$ cat config.mk
export PLATFORM = ihp-sg13g2
export DESIGN_NAME = tri_assembly_ctrl_flat
export DESIGN_NICKNAME = d
export VERILOG_FILES = /design/src/rtl/tri_assembly_ctrl_if.sv /design/src/rtl/tri_assembly_ctrl.sv /design/src/flat_wrapper.sv
export SDC_FILE = /design/constraint.sdc
export NUM_CORES = 1
export LEC_CHECK = 0
export CORE_UTILIZATION = 45
export CTS_BUF_LIST = sg13g2_buf_8 sg13g2_buf_16
export DETAILED_ROUTE_END_ITERATION = 10
export DONT_BUFFER_PORTS = 1
export SKIP_CTS_REPAIR_TIMING = 1
export SYNTH_ARGS = -nofsm -noshare
export SYNTH_HDL_FRONTEND = slang
export SYNTH_SLANG_ARGS = --single-unit
export TNS_END_PERCENT = 10
$ cat constraint.sdc
create_clock -name clk -period 10 [get_ports clk]
set_input_delay 0.5 -clock clk [delete_from_list [all_inputs] [get_ports clk]]
set_output_delay 0.5 -clock clk [all_outputs]
set_load 0.01 [all_outputs]
$ cat src/rtl/tri_assembly_ctrl_if.sv
// Vertex stream and rasterizer handshake bundle for tri_assembly_ctrl.
// master = the controller side, slave = vertex source plus rasterizer.
interface tri_assembly_ctrl_if #(
  parameter int DATA_W = 32
);
  logic              vtx_valid;
  logic              vtx_ready;
  logic [DATA_W-1:0] vtx_x;
  logic [DATA_W-1:0] vtx_y;
  logic              vtx_eop;

  logic              rast_start;
  logic [DATA_W-1:0] rast_v0_x;
  logic [DATA_W-1:0] rast_v0_y;
  logic [DATA_W-1:0] rast_v1_x;
  logic [DATA_W-1:0] rast_v1_y;
  logic [DATA_W-1:0] rast_v2_x;
  logic [DATA_W-1:0] rast_v2_y;
  logic              rast_done;

  modport master (
    input  vtx_valid, vtx_x, vtx_y, vtx_eop, rast_done,
    output vtx_ready, rast_start,
           rast_v0_x, rast_v0_y, rast_v1_x, rast_v1_y, rast_v2_x, rast_v2_y
  );

  modport slave (
    output vtx_valid, vtx_x, vtx_y, vtx_eop, rast_done,
    input  vtx_ready, rast_start,
           rast_v0_x, rast_v0_y, rast_v1_x, rast_v1_y, rast_v2_x, rast_v2_y
  );
endinterface

$ cat src/rtl/tri_assembly_ctrl.sv
// Triangle assembler: gathers list/strip vertices, issues one triangle at a
// time to the rasterizer, waits for done under a watchdog, keeps debug counters.
module tri_assembly_ctrl #(
  parameter int DATA_W  = 32,
  parameter int CNT_W   = 16,
  parameter int TIMEOUT = 1024
) (
  input  logic                clk,
  input  logic                reset,
  input  logic                mode,
  tri_assembly_ctrl_if.master bus,
  output logic                busy,
  output logic [CNT_W-1:0]    tri_count,
  output logic [CNT_W-1:0]    drop_count,
  output logic                timeout_err
);
  localparam int               WD_W    = (TIMEOUT > 2) ? $clog2(TIMEOUT) : 1;
  localparam logic [WD_W-1:0]  WD_LAST = WD_W'(TIMEOUT - 2);
  localparam logic [CNT_W-1:0] CNT_MAX = '1;

  typedef enum logic [1:0] {ST_COLLECT, ST_ISSUE, ST_WAIT} state_e;
  typedef struct packed {
    logic [DATA_W-1:0] x;
    logic [DATA_W-1:0] y;
  } vtx_t;

  state_e           state_q, state_d;
  logic [1:0]       vcnt_q, vcnt_d;      // 3 = strip window full
  logic             parity_q, parity_d;
  logic             mode_q, mode_d;
  logic             ready_q, ready_d;
  logic             err_q, err_d;
  logic [WD_W-1:0]  wd_q, wd_d;
  logic [CNT_W-1:0] tri_cnt_q, tri_cnt_d;
  logic [CNT_W-1:0] drop_cnt_q, drop_cnt_d;
  vtx_t             win_q [3];
  vtx_t             win_d [3];
  vtx_t             tri_q [3];
  vtx_t             tri_d [3];

  logic accept;
  logic strip;
  vtx_t in_vtx;

  // NOTE: every _d gets its current value first so no path through the case leaves a latch.
  always_comb begin
    state_d    = state_q;
    vcnt_d     = vcnt_q;
    parity_d   = parity_q;
    mode_d     = mode_q;
    err_d      = err_q;
    wd_d       = wd_q;
    tri_cnt_d  = tri_cnt_q;
    drop_cnt_d = drop_cnt_q;
    win_d      = win_q;
    tri_d      = tri_q;
    in_vtx     = vtx_t'{x: bus.vtx_x, y: bus.vtx_y};
    accept     = bus.vtx_valid & ready_q;
    strip      = (vcnt_q == 2'd0) ? mode : mode_q;

    unique case (state_q)
      ST_COLLECT: begin
        if (accept) begin
          if (vcnt_q == 2'd0) mode_d = mode;
          unique case (vcnt_q)
            2'd0: win_d[0] = in_vtx;
            2'd1: win_d[1] = in_vtx;
            2'd2: win_d[2] = in_vtx;
            default: begin
              win_d[0] = win_q[1];
              win_d[1] = win_q[2];
              win_d[2] = in_vtx;
            end
          endcase
          if (vcnt_q[1]) begin
            state_d = ST_ISSUE;
            tri_d   = win_d;
            // Odd strip triangles swap the first two vertices to keep winding.
            if (strip && parity_q) begin
              tri_d[0] = win_d[1];
              tri_d[1] = win_d[0];
            end
            if (bus.vtx_eop) begin
              vcnt_d   = 2'd0;
              parity_d = 1'b0;
            end else if (strip) begin
              vcnt_d   = 2'd3;
              parity_d = ~parity_q;
            end else begin
              vcnt_d = 2'd0;
            end
          end else if (bus.vtx_eop) begin
            vcnt_d   = 2'd0;
            parity_d = 1'b0;
            if (drop_cnt_q != CNT_MAX) drop_cnt_d = drop_cnt_q + 1'b1;
          end else begin
            vcnt_d = vcnt_q + 2'd1;
          end
        end
      end
      ST_ISSUE: begin
        state_d = ST_WAIT;
        wd_d    = '0;
      end
      ST_WAIT: begin
        if (bus.rast_done) begin
          state_d = ST_COLLECT;
          if (tri_cnt_q != CNT_MAX) tri_cnt_d = tri_cnt_q + 1'b1;
        end else if (wd_q == WD_LAST) begin
          state_d = ST_COLLECT;
          err_d   = 1'b1;
        end else begin
          wd_d = wd_q + 1'b1;
        end
      end
      default: state_d = ST_COLLECT;
    endcase

    ready_d = (state_d == ST_COLLECT);
  end

  // NOTE: sequential state uses non-blocking assignments so all registers update together.
  // NOTE: the vertex window and triangle registers are reset too, since they drive outputs that must read 0.
  always_ff @(posedge clk or posedge reset) begin
    if (reset) begin
      state_q    <= ST_COLLECT;
      vcnt_q     <= 2'd0;
      parity_q   <= 1'b0;
      mode_q     <= 1'b0;
      ready_q    <= 1'b0;
      err_q      <= 1'b0;
      wd_q       <= '0;
      tri_cnt_q  <= '0;
      drop_cnt_q <= '0;
      win_q      <= '{default: '0};
      tri_q      <= '{default: '0};
    end else begin
      state_q    <= state_d;
      vcnt_q     <= vcnt_d;
      parity_q   <= parity_d;
      mode_q     <= mode_d;
      ready_q    <= ready_d;
      err_q      <= err_d;
      wd_q       <= wd_d;
      tri_cnt_q  <= tri_cnt_d;
      drop_cnt_q <= drop_cnt_d;
      win_q      <= win_d;
      tri_q      <= tri_d;
    end
  end

  assign bus.vtx_ready  = ready_q;
  assign bus.rast_start = (state_q == ST_ISSUE);
  assign bus.rast_v0_x  = tri_q[0].x;
  assign bus.rast_v0_y  = tri_q[0].y;
  assign bus.rast_v1_x  = tri_q[1].x;
  assign bus.rast_v1_y  = tri_q[1].y;
  assign bus.rast_v2_x  = tri_q[2].x;
  assign bus.rast_v2_y  = tri_q[2].y;
  assign busy           = (state_q != ST_COLLECT);
  assign tri_count      = tri_cnt_q;
  assign drop_count     = drop_cnt_q;
  assign timeout_err    = err_q;
endmodule

$ cat src/flat_wrapper.sv
// flat-port wrapper written by rule: the top's interface ports become plain ports
module tri_assembly_ctrl_flat 
#(
  parameter int DATA_W  = 32,
  parameter int CNT_W   = 16,
  parameter int TIMEOUT = 1024
)
  (clk, reset, mode, busy, tri_count, drop_count, timeout_err, bus_vtx_valid, bus_vtx_x, bus_vtx_y, bus_vtx_eop, bus_rast_done, bus_vtx_ready, bus_rast_start, bus_rast_v0_x, bus_rast_v0_y, bus_rast_v1_x, bus_rast_v1_y, bus_rast_v2_x, bus_rast_v2_y);
  tri_assembly_ctrl_if #(.DATA_W(DATA_W)) bus_i ();
  input  logic clk;
  input  logic reset;
  input  logic mode;
  output logic busy;
  output logic [CNT_W-1:0] tri_count;
  output logic [CNT_W-1:0] drop_count;
  output logic timeout_err;
  input wire logic [$bits(bus_i.vtx_valid)-1:0] bus_vtx_valid;
  input wire logic [$bits(bus_i.vtx_x)-1:0] bus_vtx_x;
  input wire logic [$bits(bus_i.vtx_y)-1:0] bus_vtx_y;
  input wire logic [$bits(bus_i.vtx_eop)-1:0] bus_vtx_eop;
  input wire logic [$bits(bus_i.rast_done)-1:0] bus_rast_done;
  output wire logic [$bits(bus_i.vtx_ready)-1:0] bus_vtx_ready;
  output wire logic [$bits(bus_i.rast_start)-1:0] bus_rast_start;
  output wire logic [$bits(bus_i.rast_v0_x)-1:0] bus_rast_v0_x;
  output wire logic [$bits(bus_i.rast_v0_y)-1:0] bus_rast_v0_y;
  output wire logic [$bits(bus_i.rast_v1_x)-1:0] bus_rast_v1_x;
  output wire logic [$bits(bus_i.rast_v1_y)-1:0] bus_rast_v1_y;
  output wire logic [$bits(bus_i.rast_v2_x)-1:0] bus_rast_v2_x;
  output wire logic [$bits(bus_i.rast_v2_y)-1:0] bus_rast_v2_y;
  assign bus_i.vtx_valid = bus_vtx_valid;
  assign bus_i.vtx_x = bus_vtx_x;
  assign bus_i.vtx_y = bus_vtx_y;
  assign bus_i.vtx_eop = bus_vtx_eop;
  assign bus_i.rast_done = bus_rast_done;
  assign bus_vtx_ready = bus_i.vtx_ready;
  assign bus_rast_start = bus_i.rast_start;
  assign bus_rast_v0_x = bus_i.rast_v0_x;
  assign bus_rast_v0_y = bus_i.rast_v0_y;
  assign bus_rast_v1_x = bus_i.rast_v1_x;
  assign bus_rast_v1_y = bus_i.rast_v1_y;
  assign bus_rast_v2_x = bus_i.rast_v2_x;
  assign bus_rast_v2_y = bus_i.rast_v2_y;
  tri_assembly_ctrl #(.DATA_W(DATA_W), .CNT_W(CNT_W), .TIMEOUT(TIMEOUT)) u_core (.clk(clk), .reset(reset), .mode(mode), .bus(bus_i), .busy(busy), .tri_count(tri_count), .drop_count(drop_count), .timeout_err(timeout_err));
endmodule
# Word level (Yosys, flattened, before mapping)
# Index checks and enable logic that the tools add are counted.
# Widths: inputs -> output; s select.
# totals
regBits,434
output_inout_bits,228
word_cells,77
in_bits,70
# classes
n_reduce_logical,18
eq_ne,9
n_mux,21
bitwise_logic,4
addsub,4
# op_table
operator,count
$pmux 64 s2,2
$mux 128,1
$mux 64,1
$add 16x1->16 const B,2
$ne 16x16->1 const B,2
$mux 10,2
$pmux 10 s2,1
$mux 2,8
$reduce_and 3->1,4
$add 10x1->10 const B,1
$eq 10x10->1 const B,1
$reduce_bool 2->1,4
$logic_not 2->1,3
$pmux 2 s3,1
$reduce_or 2->1,3
$mux 1,5
$reduce_and 5->1,1
$eq 2x1->1 const B,2
$eq 2x2->1 const B,2
$ne 2x2->1 const B,2
$reduce_and 4->1,1
$not 1->1,3
$add 2x1->2 const B,1
$reduce_and 2->1,1
other kinds (2),2

# Depth between registers and ports, before layout
# Gate-level depths: netlist of run 1.
# depth
ltp_word,5
depth_mapped,12
mapped_depth_nobuf,5

# Worst setup path before layout of run 1
# Ideal clock, no wire load.
# synth_timing
path_type,input port to flip-flop
from,in bus_vtx_valid
to,reg u_core.tri_q (netlist bit u_core.bus.rast_v0_x[0])
required_ns,9.878
n_path_buf,5
slack_ns,8.532
arrival_time_ns,1.347
cell_stages,10
cell_sequence,nand2_1 -> nor2_2 -> buf_8 -> nand2_2 -> buf_4 -> inv_2 -> buf_8 -> buf_16 -> buf_16 -> mux2_1
# synth_between
elab_chain_len,2
# synth_lines
item,line_no,rtl
"start, declared",flat_wrapper.sv:17,input wire logic [$bits(bus_i.vtx_valid)-1:0] bus_vtx_valid;
$and 1x1->1,tri_assembly_ctrl.sv:58,accept = bus.vtx_valid & ready_q;
$reduce_and 3->1 (no source line),--,
"end signal, assigned",tri_assembly_ctrl.sv:148,tri_q <= tri_d;
"end, declared",tri_assembly_ctrl.sv:38,vtx_t tri_q [3];
# No other way between the ends.
# A chain may end at the register's enable or synchronous reset.

# Worst setup path in the final report of run 1
# layout_timing
from,reg u_core.vcnt_q[0]
to,reg u_core.tri_q (netlist bit u_core.bus.rast_v0_y[0])
# layout_between
elab_chain_len,4
elab_cells_between_ends,10
# layout_lines
item,line_no,rtl
"start, declared",tri_assembly_ctrl.sv:28,"logic [1:0] vcnt_q, vcnt_d;"
"start signal, assigned",tri_assembly_ctrl.sv:139,vcnt_q <= vcnt_d;
$eq 2x1->1 (tied with other cells),tri_assembly_ctrl.sv:65,unique case (vcnt_q)
$reduce_or 2->1 (no source line) / $mux 1 (equally long branches),--,
$pmux 64 s2 / $logic_and 1x1->1 (equally long branches),"tri_assembly_ctrl.sv:65, tri_assembly_ctrl.sv:79",
$mux 128 (*),tri_assembly_ctrl.sv:79,if (strip && parity_q) begin
# Every way passes the cells marked *; elsewhere a longest branch is shown, timed or not.

==> results.py, run 1 <==
metrics = {
    "timing": {
        "fin_ws_ns": 7.36,
        "drv_fanout": 0,
        "finalSetupTns_ns": 0,
        "post-route-min-period_ns": 2.64,
        "fin_crit_sh_pct": 26.4,
        "hold_viol": 0,
        "setup-violations-final": 0,
        "fin_worst_skew_ns": 0.0102,
        "worstMarginPinSlew_ns": 0.428,
        "fmax_ghz": 0.378,
        "max_slew_margin_pct": 82.9,
        "slew_violations": 0,
        "grt_setup_unrepaired": "false",
    },
    "pwr": {
        "leakage_nw": 3160,
        "combPwrFrac_pct": 26.6,
        "ir_drop_mv": 1.83,
        "power_frac_seq_pct": 53.6,
        "p_int_mw": 5.56,
        "powerDensity_nw_per_um2": 173,
        "power_frac_clock_pct": 19.7,
        "swShare_pct": 24.8,
        "switching_power_mw": 1.83,
    },
    "drt": {
        "wl_per_cell_um": 34.0,
        "drt-total-wl_mm": 68.5,
        "vias": 13700,
        "first_pass_iters": 4,
        "dr_wl_metal3_mm": 31.2,
        "route.detailed.drc": 0,
        "metal2_length_mm": 37.0,
        "ant_nets": 0,
        "wl_metal4_um": 394,
        "via_per_inst": 6.79,
        "drt_iter0_markers": 737,
    },
    "floorplan": {
        "dieArea_sq_um": 112000,
        "fp.dieH_um": 335,
        "floorplan.rows": 78,
        "initial_utilization_pct": 45.8,
        "io_pins": 298,
        "tap_cells": 0,
        "core_area_sq_um": 88200,
        "die_w_um": 335,
    },
    "synthesis": {
        "synth.area.top_cells": "dfrbpq_1 (53%), mux2_1 (26%), a21oi_1 (4.7%), nor2_1 (2.6%), buf_16 (2.2%)",
        "synth-main-ff-cell": "dfrbpq_1",
        "syn_area_sq_um": 40400,
        "syn_inst": 1856,
        "ys_seq_area_share_pct": 52.6,
        "yosysTopAreaCell": "dfrbpq_1",
        "synth-seq-cells": 434,
        "synth_top_area_share_pct": 52.6,
        "yosysUniqueCellTypes": 37,
        "yosysWarnings": 1,
        "avgSynthCellArea_sq_um": 21.8,
        "synthesis.nets": 1926,
    },
    "min_path": {
        "hp-class": "register to register",
    },
    "clock_tree": {
        "clk_pin_slew_ns": 0.02,
        "clockRootBuffer": "buf_16",
        "cts_tree": "built",
        "numCtsBuffers": 64,
        "clock_sinks": 434,
        "clkLatencyLatePin_ns": 0.29,
        "htree_levels": 3,
        "clockBufferDepth": 3,
    },
    "layout": {
        "drive_gt1_share_pct": 3.87,
        "diodes": 0,
        "final_nets": 2083,
        "areaGrowthSynthToFinish_pct": 5.86,
        "fillCellCount": 4722,
    },
    "global_route": {
        "grt_pass1_vias": 14700,
        "antenna_found_initial": 1,
        "grt_use_total_pct": 7.93,
        "grt_pass1_wl_mm": 106,
        "gr-total-overflow": 0,
        "grt_max_degree": 9,
    },
    "worst_setup_path": {
        "start_kind": "register",
        "cp_common_cell": "buf_1",
        "cp_data_required_time_ns": 10.17,
        "arrival_ns": 2.81,
        "critPathKind": "register to register",
        "crit_chain": "buf_1 -> buf_1 -> buf_1 -> buf_1 -> buf_1 -> buf_1 -> buf_1 -> buf_1 -> buf_1 -> mux2_1 -> nor2_1 -> a21oi_1 -> mux2_1 -> mux2_1",
        "cp_slowest_cell": "dfrbpq_1",
        "crit_path_end_kind": "register",
        "critical-path-top-delay-family": "buffers and inverters",
        "crit_path_max_incr_delay_ns": 0.22,
        "cp_max_fo": 8,
        "crit_buf_inv": 9,
    },
    "place": {
        "dp_hpwl_mm": 53.2,
        "gp_congestion": 0.518,
        "numPortBuffers": 0,
        "pre_cts_slack_ns": 7.33,
    },
    "job": {
        "maxCapViolCount": 0,
    },
    "outcome": {
        "status": "complete, no violations",
    },
}
-- kinds of logic after synthesis --
logic type	synth area share (%)
flip-flops	52.6
buffers and inverters	6.17
AO/OA/AOI/OAI	6.43
AND/OR/NAND/NOR	7.68
multiplexers	26.1
XOR/XNOR	0.970
-- final timing paths --
path | from | end | cells past startpoint | slack (ns)
worst min register to register | u_core.parity_q$_DFFE_PP0P_ | u_core.parity_q$_DFFE_PP0P_ | 1 | 0.30
worst max-delay path | u_core.vcnt_q[0]$_DFFE_PP0P_ | u_core.bus.rast_v0_y[0]$_DFFE_PP0P_ | 14 | 7.36
min in group asynchronous | reset | u_core.bus.rast_v2_y[21]$_DFFE_PP0P_ | 1 | 0.51
max in group asynchronous | reset | u_core.bus.rast_v2_x[24]$_DFFE_PP0P_ | 8 | 7.81
worst min-delay path | u_core.parity_q$_DFFE_PP0P_ | u_core.parity_q$_DFFE_PP0P_ | 1 | 0.30
worst max register to register | u_core.vcnt_q[0]$_DFFE_PP0P_ | u_core.bus.rast_v0_y[0]$_DFFE_PP0P_ | 14 | 7.36
-- cells in the mapped netlist (2+ instances only) --
master / count
a21o_1: 3
a21oi_1: 209
a22oi_1: 2
and2_1: 5
and3_1: 2
and4_1: 5
buf_1: 18
buf_16: 20
buf_2: 84
buf_4: 20
buf_8: 14
dfrbpq_1: 434
inv_1: 12
mux2_1: 581
nand2_1: 19
nand2b_1: 69
nand3_1: 15
nand3b_1: 3
nand4_1: 9
nor2_1: 146
nor2_2: 4
nor2b_1: 67
nor3_1: 3
nor3_2: 3
nor4_1: 2
o21ai_1: 69
or2_1: 3
xnor2_1: 17
xor2_1: 10
-- stage by stage --
stage / std cells / cell area [sq um] / total power, mW / hold WS [ns] / util (%)
after CTS: 2013 / 42800 / 7.45 / 0.269 / 48.5
final: 2013 / 42800 / 7.40 / 0.300 / 48.5
after global placement: 1947 / 39800 / 5.91 / 0.286 / 45.1
after global routing: 2013 / 42800 / 7.78 / 0.255 / 48.5
after floorplan: 1856 / 40400 / 5.67 / 0.271 / -
after detailed placement: 1947 / 39800 / 5.97 / 0.290 / 45.1
-- layout by cell type (no fill, tap or decap), types with 4 or more instances in the layout --
master	Yosys	final
inv_1	12	12
nand2_1	19	19
nand2b_1	69	69
a21oi_1	209	209
buf_16	20	66
xor2_1	10	10
o21ai_1	69	69
dfrbpq_1	434	434
mux2_1	581	581
and2_1	5	5
nor2_1	146	146
nand4_1	9	9
nor2_2	4	4
buf_1	18	247
nor2b_1	67	67
xnor2_1	17	17
and4_1	5	5
nand3_1	15	15
-- registers in the layout, summed over array words and instances, names as in the netlist, 2 cells and up --
name	count
u_core.bus.rast_v2_x	32
u_core.bus.rast_v1_y	32
u_core.bus.rast_v0_x	32
u_core.bus.rast_v2_y	32
u_core.tri_count	16
u_core.vcnt_q	2
u_core.bus.rast_v1_x	32
u_core.bus.rast_v0_y	32
u_core.state_q	2
u_core.win_q	192
u_core.drop_count	16
u_core.wd_q	10
-- metal layers --
layer	share of wire, %	vias up	track usage, %
Metal3	45	98	13.1
Metal2	54	6395	19.2
Metal1	-	7170	-
Metal5	0	-	0
Metal4	0.58	0	0
-- final cells by class --
class,instances,area (sq um),area share (%)
Sequential cell,434,21300,49.7
Timing Repair Buffer,247,1790,4.19
Clock buffer,66,2990,7.00
Inverter,13,72.6,0.170
Multi-Input combinational cell,1253,16600,38.9
-- power groups by stage --
stage / clock network [mW] / logic (mW) / registers, mW
after floorplan: 0 / 1.79 / 3.88
after global placement: 0 / 1.92 / 4.00
after detailed placement: 0 / 1.97 / 4.00
after CTS: 1.48 / 1.98 / 3.99
after global routing: 1.54 / 2.18 / 4.06
final: 1.46 / 1.97 / 3.97
-- worst register-to-register path, stage by stage, from the launching register on --
cell and delay (ns):
dfrbpq_1 0.22, buf_1 0.19, buf_1 0.20, buf_1 0.19, buf_1 0.17, buf_1 0.18, buf_1 0.21, buf_1 0.18
buf_1 0.19, buf_1 0.20, mux2_1 0.20, nor2_1 0.07, a21oi_1 0.07, mux2_1 0.14, mux2_1 0.11
Note: power is estimated with default switching activity, not from simulation.
==> inputs of run 2 (changes only) <==
--- a/config.mk
+++ b/config.mk
@@ -5,6 +5,7 @@
 export SDC_FILE = /design/constraint.sdc
 export NUM_CORES = 1
 export LEC_CHECK = 0
+export ABC_AREA = 1
 export CORE_UTILIZATION = 45
 export CTS_BUF_LIST = sg13g2_buf_8 sg13g2_buf_16
 export DETAILED_ROUTE_END_ITERATION = 10
==> constraint.sdc (replaced) <==
create_clock -name clk -period 2.5 [get_ports clk]
set_input_delay 0.125 -clock clk [delete_from_list [all_inputs] [get_ports clk]]
set_output_delay 0.125 -clock clk [all_outputs]
set_load 0.01 [all_outputs]
==> run 2 against run 1 <==
Synthesized area shrank 7.6%. Routed wire length increased by 16%. Hold slack lost 0.27 ns. Global-route usage up 1.6 points. Sequential power rose to 3.9 times the previous value. Fmax up 27%. Synthesized cell count up 28%. Via count rose by 23%. Sequential cell count unchanged. Highest routed layer is now Metal5.
==> results.py, run 2 <==
metrics = {
    "outcome": {
        "status": "complete, no violations",
    },
    "place": {
        "gp_congestion": 0.511,
        "dp_hpwl_mm": 60.6,
        "dpl.cell_count": 2509,
        "numPortBuffers": 0,
    },
    "drt": {
        "via_per_inst": 6.39,
        "drt-total-wl_mm": 79.3,
        "drt_iter0_markers": 903,
        "wl_per_cell_um": 30.0,
        "vias": 16900,
        "first_pass_iters": 5,
        "ant_nets": 0,
        "route.detailed.drc": 0,
    },
    "synthesis": {
        "syn_inst": 2375,
        "synth-main-ff-cell": "dfrbpq_1",
        "synth_comb_area_leader": "compound AO/OA/AOI/OAI gates",
        "synth_xor_area_share_pct": 0.700,
        "yosysMostFrequentCell": "dfrbpq_1",
        "ys_seq_area_share_pct": 57.0,
        "syn_area_sq_um": 37300,
        "synth_compound_area_share_pct": 18.6,
        "yosysWarnings": 1,
        "synth_top_area_share_pct": 57.0,
        "avgSynthCellArea_sq_um": 15.7,
        "synth.area.top_cells": "dfrbpq_1 (57%), o21ai_1 (8.1%), a21oi_1 (6.4%), nor2_1 (5.8%), nand2_1 (5.0%)",
        "synthesis.nets": 2445,
        "synth-seq-cells": 434,
        "synthTopCellsByCount": "dfrbpq_1 (434), inv_1 (343), o21ai_1 (335), nor2_1 (296), a21oi_1 (265)",
        "yosysTopAreaCell": "dfrbpq_1",
        "yosys.area_share.simple_pct": 14.9,
        "synth.area.mux_share_pct": 0,
        "yosysUniqueCellTypes": 25,
    },
    "timing": {
        "finalSetupTns_ns": 0,
        "fin_worst_skew_ns": 0.00887,
        "worstMarginPinSlew_ns": 0.355,
        "fmax_ghz": 0.480,
        "hold_slack_ns": 0.0250,
        "fin_crit_sh_pct": 83.3,
        "slew_violations": 0,
        "max_slew_margin_pct": 85.8,
        "post-route-min-period_ns": 2.08,
        "drv_fanout": 0,
        "setup-violations-final": 0,
        "grt_setup_unrepaired": "false",
        "hold_viol": 0,
    },
    "min_path": {
        "hp-class": "input pin to register",
        "hold_start": "bus_rast_done",
        "hold-path-endpoint": "u_core.wd_q[5]$_DFFE_PP0P_",
        "hold_depth": 3,
    },
    "layout": {
        "areaGrowthSynthToFinish_pct": 13.2,
        "largest_register_ffs": 192,
        "final_cells": 2640,
        "largest-register": "u_core.win_q",
        "drive_gt1_share_pct": 4.39,
        "regArea_sq_um": 21300,
        "final_nets": 2710,
        "fillCellCount": 4481,
        "multi_input_area_sq_um": 12800,
        "diodes": 0,
        "final_common_cell": "dfrbpq_1",
        "most-common-layout-cells": "dfrbpq_1 (434), inv_1 (342), o21ai_1 (335), nor2_1 (296), buf_1 (289)",
    },
    "floorplan": {
        "fp.dieH_um": 323,
        "dieArea_sq_um": 104000,
        "core_area_sq_um": 81500,
        "die_w_um": 323,
        "initial_utilization_pct": 45.8,
        "tap_cells": 0,
        "io_pins": 298,
        "floorplan.rows": 75,
    },
    "clock_tree": {
        "clockBufferDepth": 3,
        "numCtsBuffers": 64,
        "clock_sinks": 434,
        "clk_pin_slew_ns": 0.03,
        "clkLatencyLatePin_ns": 0.29,
        "cts_tree": "built",
        "htree_levels": 3,
        "clockRootBuffer": "buf_16",
    },
    "worst_setup_path": {
        "critPathKind": "register to register",
        "cp_max_fo": 8,
        "reg2reg_to": "u_core.drop_count[5]$_DFFE_PP0P_",
        "cp_data_required_time_ns": 2.68,
        "arrival_ns": 2.26,
        "r2r.worst_path.cells": 11,
        "r2r_slack_ns": 0.42,
        "crit_path_max_incr_delay_ns": 0.27,
        "critical-path-top-delay-family": "simple AND/OR/NAND/NOR gates",
        "crit_chain": "nand2_2 -> nor3_2 -> nand4_1 -> nor3_2 -> nand3_1 -> nor3_2 -> nand3_1 -> buf_1 -> buf_1 -> nand3_1 -> nand2_2",
        "start_kind": "register",
        "cp_slowest_cell": "dfrbpq_1",
        "crit_buf_inv": 2,
        "reg2reg_from": "u_core.drop_count[0]$_DFFE_PP0P_",
        "crit_path_end_kind": "register",
    },
    "global_route": {
        "gr-total-overflow": 0,
        "grt_pass1_wl_mm": 118,
        "grt_max_degree": 9,
        "grt_pass1_vias": 16700,
        "antenna_found_initial": 0,
        "grt_use_total_pct": 9.55,
    },
    "job": {
        "maxCapViolCount": 0,
    },
    "pwr": {
        "ir_drop_mv": 10.3,
        "power_frac_clock_pct": 21.6,
        "total_power_mw": 27.1,
        "switching_power_mw": 7.46,
        "swShare_pct": 27.5,
        "leakage_nw": 2720,
        "power_frac_seq_pct": 57.1,
        "combPwrFrac_pct": 21.3,
        "p_int_mw": 19.7,
        "powerDensity_nw_per_um2": 642,
    },
}
==> run 2: cell types whose count changed after synthesis, sizes merged, moves of 23 or more <==
cell,before,now
nor2,150,296
a21oi,209,265
nor2b,68,35
and3,2,25
o21ai,69,335
mux2,581,0
nand2,20,283
a221oi,1,103
nand2b,70,3
inv,13,343
==> run 2: cell families (layout without fill, tap and decap cells) <==
family | Yosys count | after routing
compound gates | 704 | 704
simple gates | 702 | 702
buf+inv | 517 | 782
flops | 434 | 434
xor+xnor | 18 | 18
==> run 2: worst max path at each step <==
stage | cells after the start | end | from | slack (ns)
global placement | 11 | u_core.tri_count[6]$_DFFE_PP0P_ | u_core.tri_count[0]$_DFFE_PP0P_ | 0.49
detailed placement | 11 | u_core.drop_count[7]$_DFFE_PP0P_ | u_core.drop_count[0]$_DFFE_PP0P_ | 0.41
finish | 11 | u_core.drop_count[5]$_DFFE_PP0P_ | u_core.drop_count[0]$_DFFE_PP0P_ | 0.42
floorplan | 1 | u_core.bus.rast_v0_x[0]$_DFFE_PP0P_ | reset | 0.30
CTS | 11 | u_core.tri_count[5]$_DFFE_PP0P_ | u_core.tri_count[0]$_DFFE_PP0P_ | 0.39
global route | 11 | u_core.tri_count[5]$_DFFE_PP0P_ | u_core.tri_count[0]$_DFFE_PP0P_ | 0.1
==> run 2: layout make-up <==
class                           count  area share (%)
Sequential cell                   434            50.3
Multi-Input combinational cell   1424            30.2
Timing Repair Buffer              373            7.93
Clock buffer                       66            7.09
Inverter                          343            4.43
==> run 2: worst min-delay path, delay by kind of cell <==
family	cells	cell delay (ns)
AO/OA/AOI/OAI	1	0.04
AND/OR/NAND/NOR	2	0.11
==> run 2: per-stage QoR <==
stage          area [sq um]  setup WS (ns)  utilization, %
2_1_floorplan         37300          0.298               -
3_3_place_gp          38200          0.491            46.8
3_5_place_dp          38200          0.405            46.8
4_1_cts               41200          0.391            50.5
5_1_grt               42200         0.0978            51.8
6_report              42200          0.418            51.8
==> run 2: layer usage <==
| metal | GRT usage, % | up-vias | wire (um) |
|---|---|---|---|
| Metal2 | 22.9 | 7872 | 40600 |
| Metal5 | 0 | - | 21 |
| Metal4 | 0.179 | 4 | 2180 |
| Metal1 | - | 8671 | - |
| Metal3 | 15.7 | 321 | 36500 |
==> run 2: power by group through the flow <==
| stage | clock, mW | combinational, mW | sequential [mW] |
|---|---|---|---|
| after floorplan | 0 | 4.27 | 14.9 |
| after CTS | 5.90 | 5.71 | 15.6 |
| after global placement | 0 | 5.47 | 15.6 |
| after global routing | 6.14 | 6.60 | 15.8 |
| after detailed placement | 0 | 5.66 | 15.6 |
| final | 5.85 | 5.79 | 15.5 |
==> inputs of run 3 (changes only) <==
--- a/config.mk
+++ b/config.mk
@@ -5,7 +5,7 @@
 export SDC_FILE = /design/constraint.sdc
 export NUM_CORES = 1
 export LEC_CHECK = 0
-export ABC_AREA = 1
+export ABC_AREA = 0
 export CORE_UTILIZATION = 45
 export CTS_BUF_LIST = sg13g2_buf_8 sg13g2_buf_16
 export DETAILED_ROUTE_END_ITERATION = 10
==> constraint.sdc (replaced) <==
create_clock -name clk -period 2 [get_ports clk]
set_input_delay 0.1 -clock clk [delete_from_list [all_inputs] [get_ports clk]]
set_output_delay 0.1 -clock clk [all_outputs]
set_load 0.01 [all_outputs]
==> run 3 against run 2 <==
Combinational power grew 76%. First-iteration DRC count down 19%. Setup slack worse by 0.080 ns. Register-to-register slack worse by 0.08 ns. Sequential cell count is the same. Global-route usage is 1.4 points lower. Critical path type unchanged.
==> results.py, run 3 (synthesized netlist as in run 1, its figures left out) <==
metrics = {
    "worst_setup_path": {
        "critPathKind": "register to register",
        "cp-startpoint": "u_core.state_q[1]$_DFF_PP0_",
        "cp_num_cells": 6,
        "cp_common_cell": "buf_1",
        "reg2reg_from": "u_core.state_q[1]$_DFF_PP0_",
        "crit_chain": "or2_1 -> nor2_2 -> buf_2 -> buf_1 -> buf_1 -> mux2_1",
        "arrival_ns": 1.83,
        "critical-path-top-delay-family": "buffers and inverters",
        "cp_slowest_cell": "buf_1",
        "start_kind": "register",
        "cp_max_fo": 8,
        "crit_path_max_incr_delay_ns": 0.30,
        "crit_buf_inv": 3,
        "r2r.worst_path.cells": 6,
        "crit_path_end_kind": "register",
        "cp_data_required_time_ns": 2.17,
    },
    "layout": {
        "drive_gt1_share_pct": 5.96,
        "utilization_pct": 50.3,
        "largest_register_ffs": 192,
        "multi_input_area_sq_um": 16600,
        "final_common_cell": "mux2_1",
        "fillCellCount": 4653,
        "largest-register": "u_core.win_q",
        "final_nets": 2185,
        "areaGrowthSynthToFinish_pct": 9.84,
        "diodes": 0,
        "most-common-layout-cells": "mux2_1 (581), dfrbpq_1 (434), buf_1 (235), a21oi_1 (209), nor2_1 (146)",
        "regArea_sq_um": 21300,
    },
    "drt": {
        "drt_iter0_markers": 730,
        "route.detailed.drc": 0,
        "ant_nets": 0,
        "first_pass_iters": 5,
        "wl_per_cell_um": 35.6,
        "metal2_length_mm": 40.6,
        "vias": 14300,
        "wl_metal4_um": 820,
        "dr_wl_metal3_mm": 33.8,
        "via_per_inst": 6.76,
        "drt-total-wl_mm": 75.3,
    },
    "timing": {
        "post-route-min-period_ns": 1.66,
        "fmax_ghz": 0.602,
        "fin_ws_ns": 0.338,
        "drv_fanout": 0,
        "setup-violations-final": 0,
        "hold_slack_ns": 0.0658,
        "grt_setup_unrepaired": "false",
        "fin_crit_sh_pct": 83.1,
        "hold_viol": 0,
        "max_slew_margin_pct": 86.0,
        "slew_violations": 0,
        "fin_worst_skew_ns": 0.0104,
        "finalSetupTns_ns": 0,
        "worstMarginPinSlew_ns": 0.351,
    },
    "pwr": {
        "powerDensity_nw_per_um2": 843,
        "ir_drop_mv": 7.46,
        "leakage_nw": 3090,
    },
    "global_route": {
        "gr-total-overflow": 0,
        "grt_max_degree": 9,
        "grt_pass1_vias": 14700,
        "antenna_found_initial": 4,
        "grt_use_total_pct": 8.13,
        "grt_pass1_wl_mm": 108,
    },
    "floorplan": {
        "core_area_sq_um": 88200,
        "tap_cells": 0,
        "die_w_um": 335,
        "floorplan.rows": 78,
        "io_pins": 298,
        "initial_utilization_pct": 45.8,
        "dieArea_sq_um": 112000,
        "fp.dieH_um": 335,
    },
    "place": {
        "numPortBuffers": 0,
        "dp_hpwl_mm": 54.6,
        "pre_cts_slack_ns": 0.314,
        "gp_congestion": 0.521,
    },
    "clock_tree": {
        "clockRootBuffer": "buf_16",
        "numCtsBuffers": 64,
        "clk_pin_slew_ns": 0.02,
        "clkLatencyLatePin_ns": 0.29,
        "htree_levels": 3,
        "cts_tree": "built",
        "clock_sinks": 434,
        "clockBufferDepth": 3,
    },
    "min_path": {
        "hold_depth": 4,
        "hold_start": "bus_vtx_eop",
        "hp-class": "input pin to register",
    },
    "outcome": {
        "status": "complete, no violations",
    },
    "job": {
        "maxCapViolCount": 0,
    },
}
==> run 3: cell count changes in the layout (fill, tap and decap cells not counted), sizes merged, moves of 26 or more <==
cell / previous run / this run
nor2: 296 / 150
inv: 343 / 13
buf: 374 / 348
a221oi: 103 / 1
o21ai: 335 / 69
nor2b: 35 / 68
a21oi: 265 / 209
nand2: 283 / 20
nand2b: 3 / 70
mux2: 0 / 581
==> run 3: through the flow <==
stage	instances	instance area, sq um	power [mW]
after detailed placement	1982	40300	30.1
after global placement	1982	40300	29.7
final	2115	44400	37.4
after floorplan	1856	40400	28.0
after CTS	2048	43300	37.5
after global routing	2115	44400	39.2
==> run 3: path summary, 6_finish.rpt <==
check                                                   end  slack (ns)
min in group asynchronous     u_core.win_q[177]$_DFFE_PP0P_        0.10
hold reg to reg                 u_core.parity_q$_DFFE_PP0P_        0.31
max in group asynchronous      u_core.win_q[60]$_DFFE_PP0P_        1.29
setup reg to reg              u_core.win_q[178]$_DFFE_PP0P_        0.34
setup / recovery              u_core.win_q[178]$_DFFE_PP0P_        0.34
hold / removal             u_core.drop_count[7]$_DFFE_PP0P_        0.07
==> run 3: cell type report <==
type                            instances  share of cell area, %
Clock buffer                           66                   6.75
Inverter                               13                  0.192
Multi-Input combinational cell       1253                   37.5
Sequential cell                       434                   47.9
Timing Repair Buffer                  349                   7.64
==> run 3: worst reg2reg max path, stage delays in order, from the launching register on <==
cell	delay (ns)
dfrbpq_1	0.22
or2_1	0.23
nor2_2	0.15
buf_2	0.17
buf_1	0.26
buf_1	0.30
mux2_1	0.22
==> run 3: power by group <==
group          internal, mW  total, mW  switching (mW)
logic                  5.80       10.2            4.39
registers              17.5       19.9            2.41
clock network          4.79       7.34            2.55
==> run 3: per-layer routing <==
metal | vias up | global-route usage (%) | part of all wire, %
Metal3 | 173 | 13.3 | 45
Metal4 | 6 | 0 | 1.1
Metal1 | 7385 | - | -
Metal5 | - | 0 | 0.048
Metal2 | 6725 | 19.9 | 54
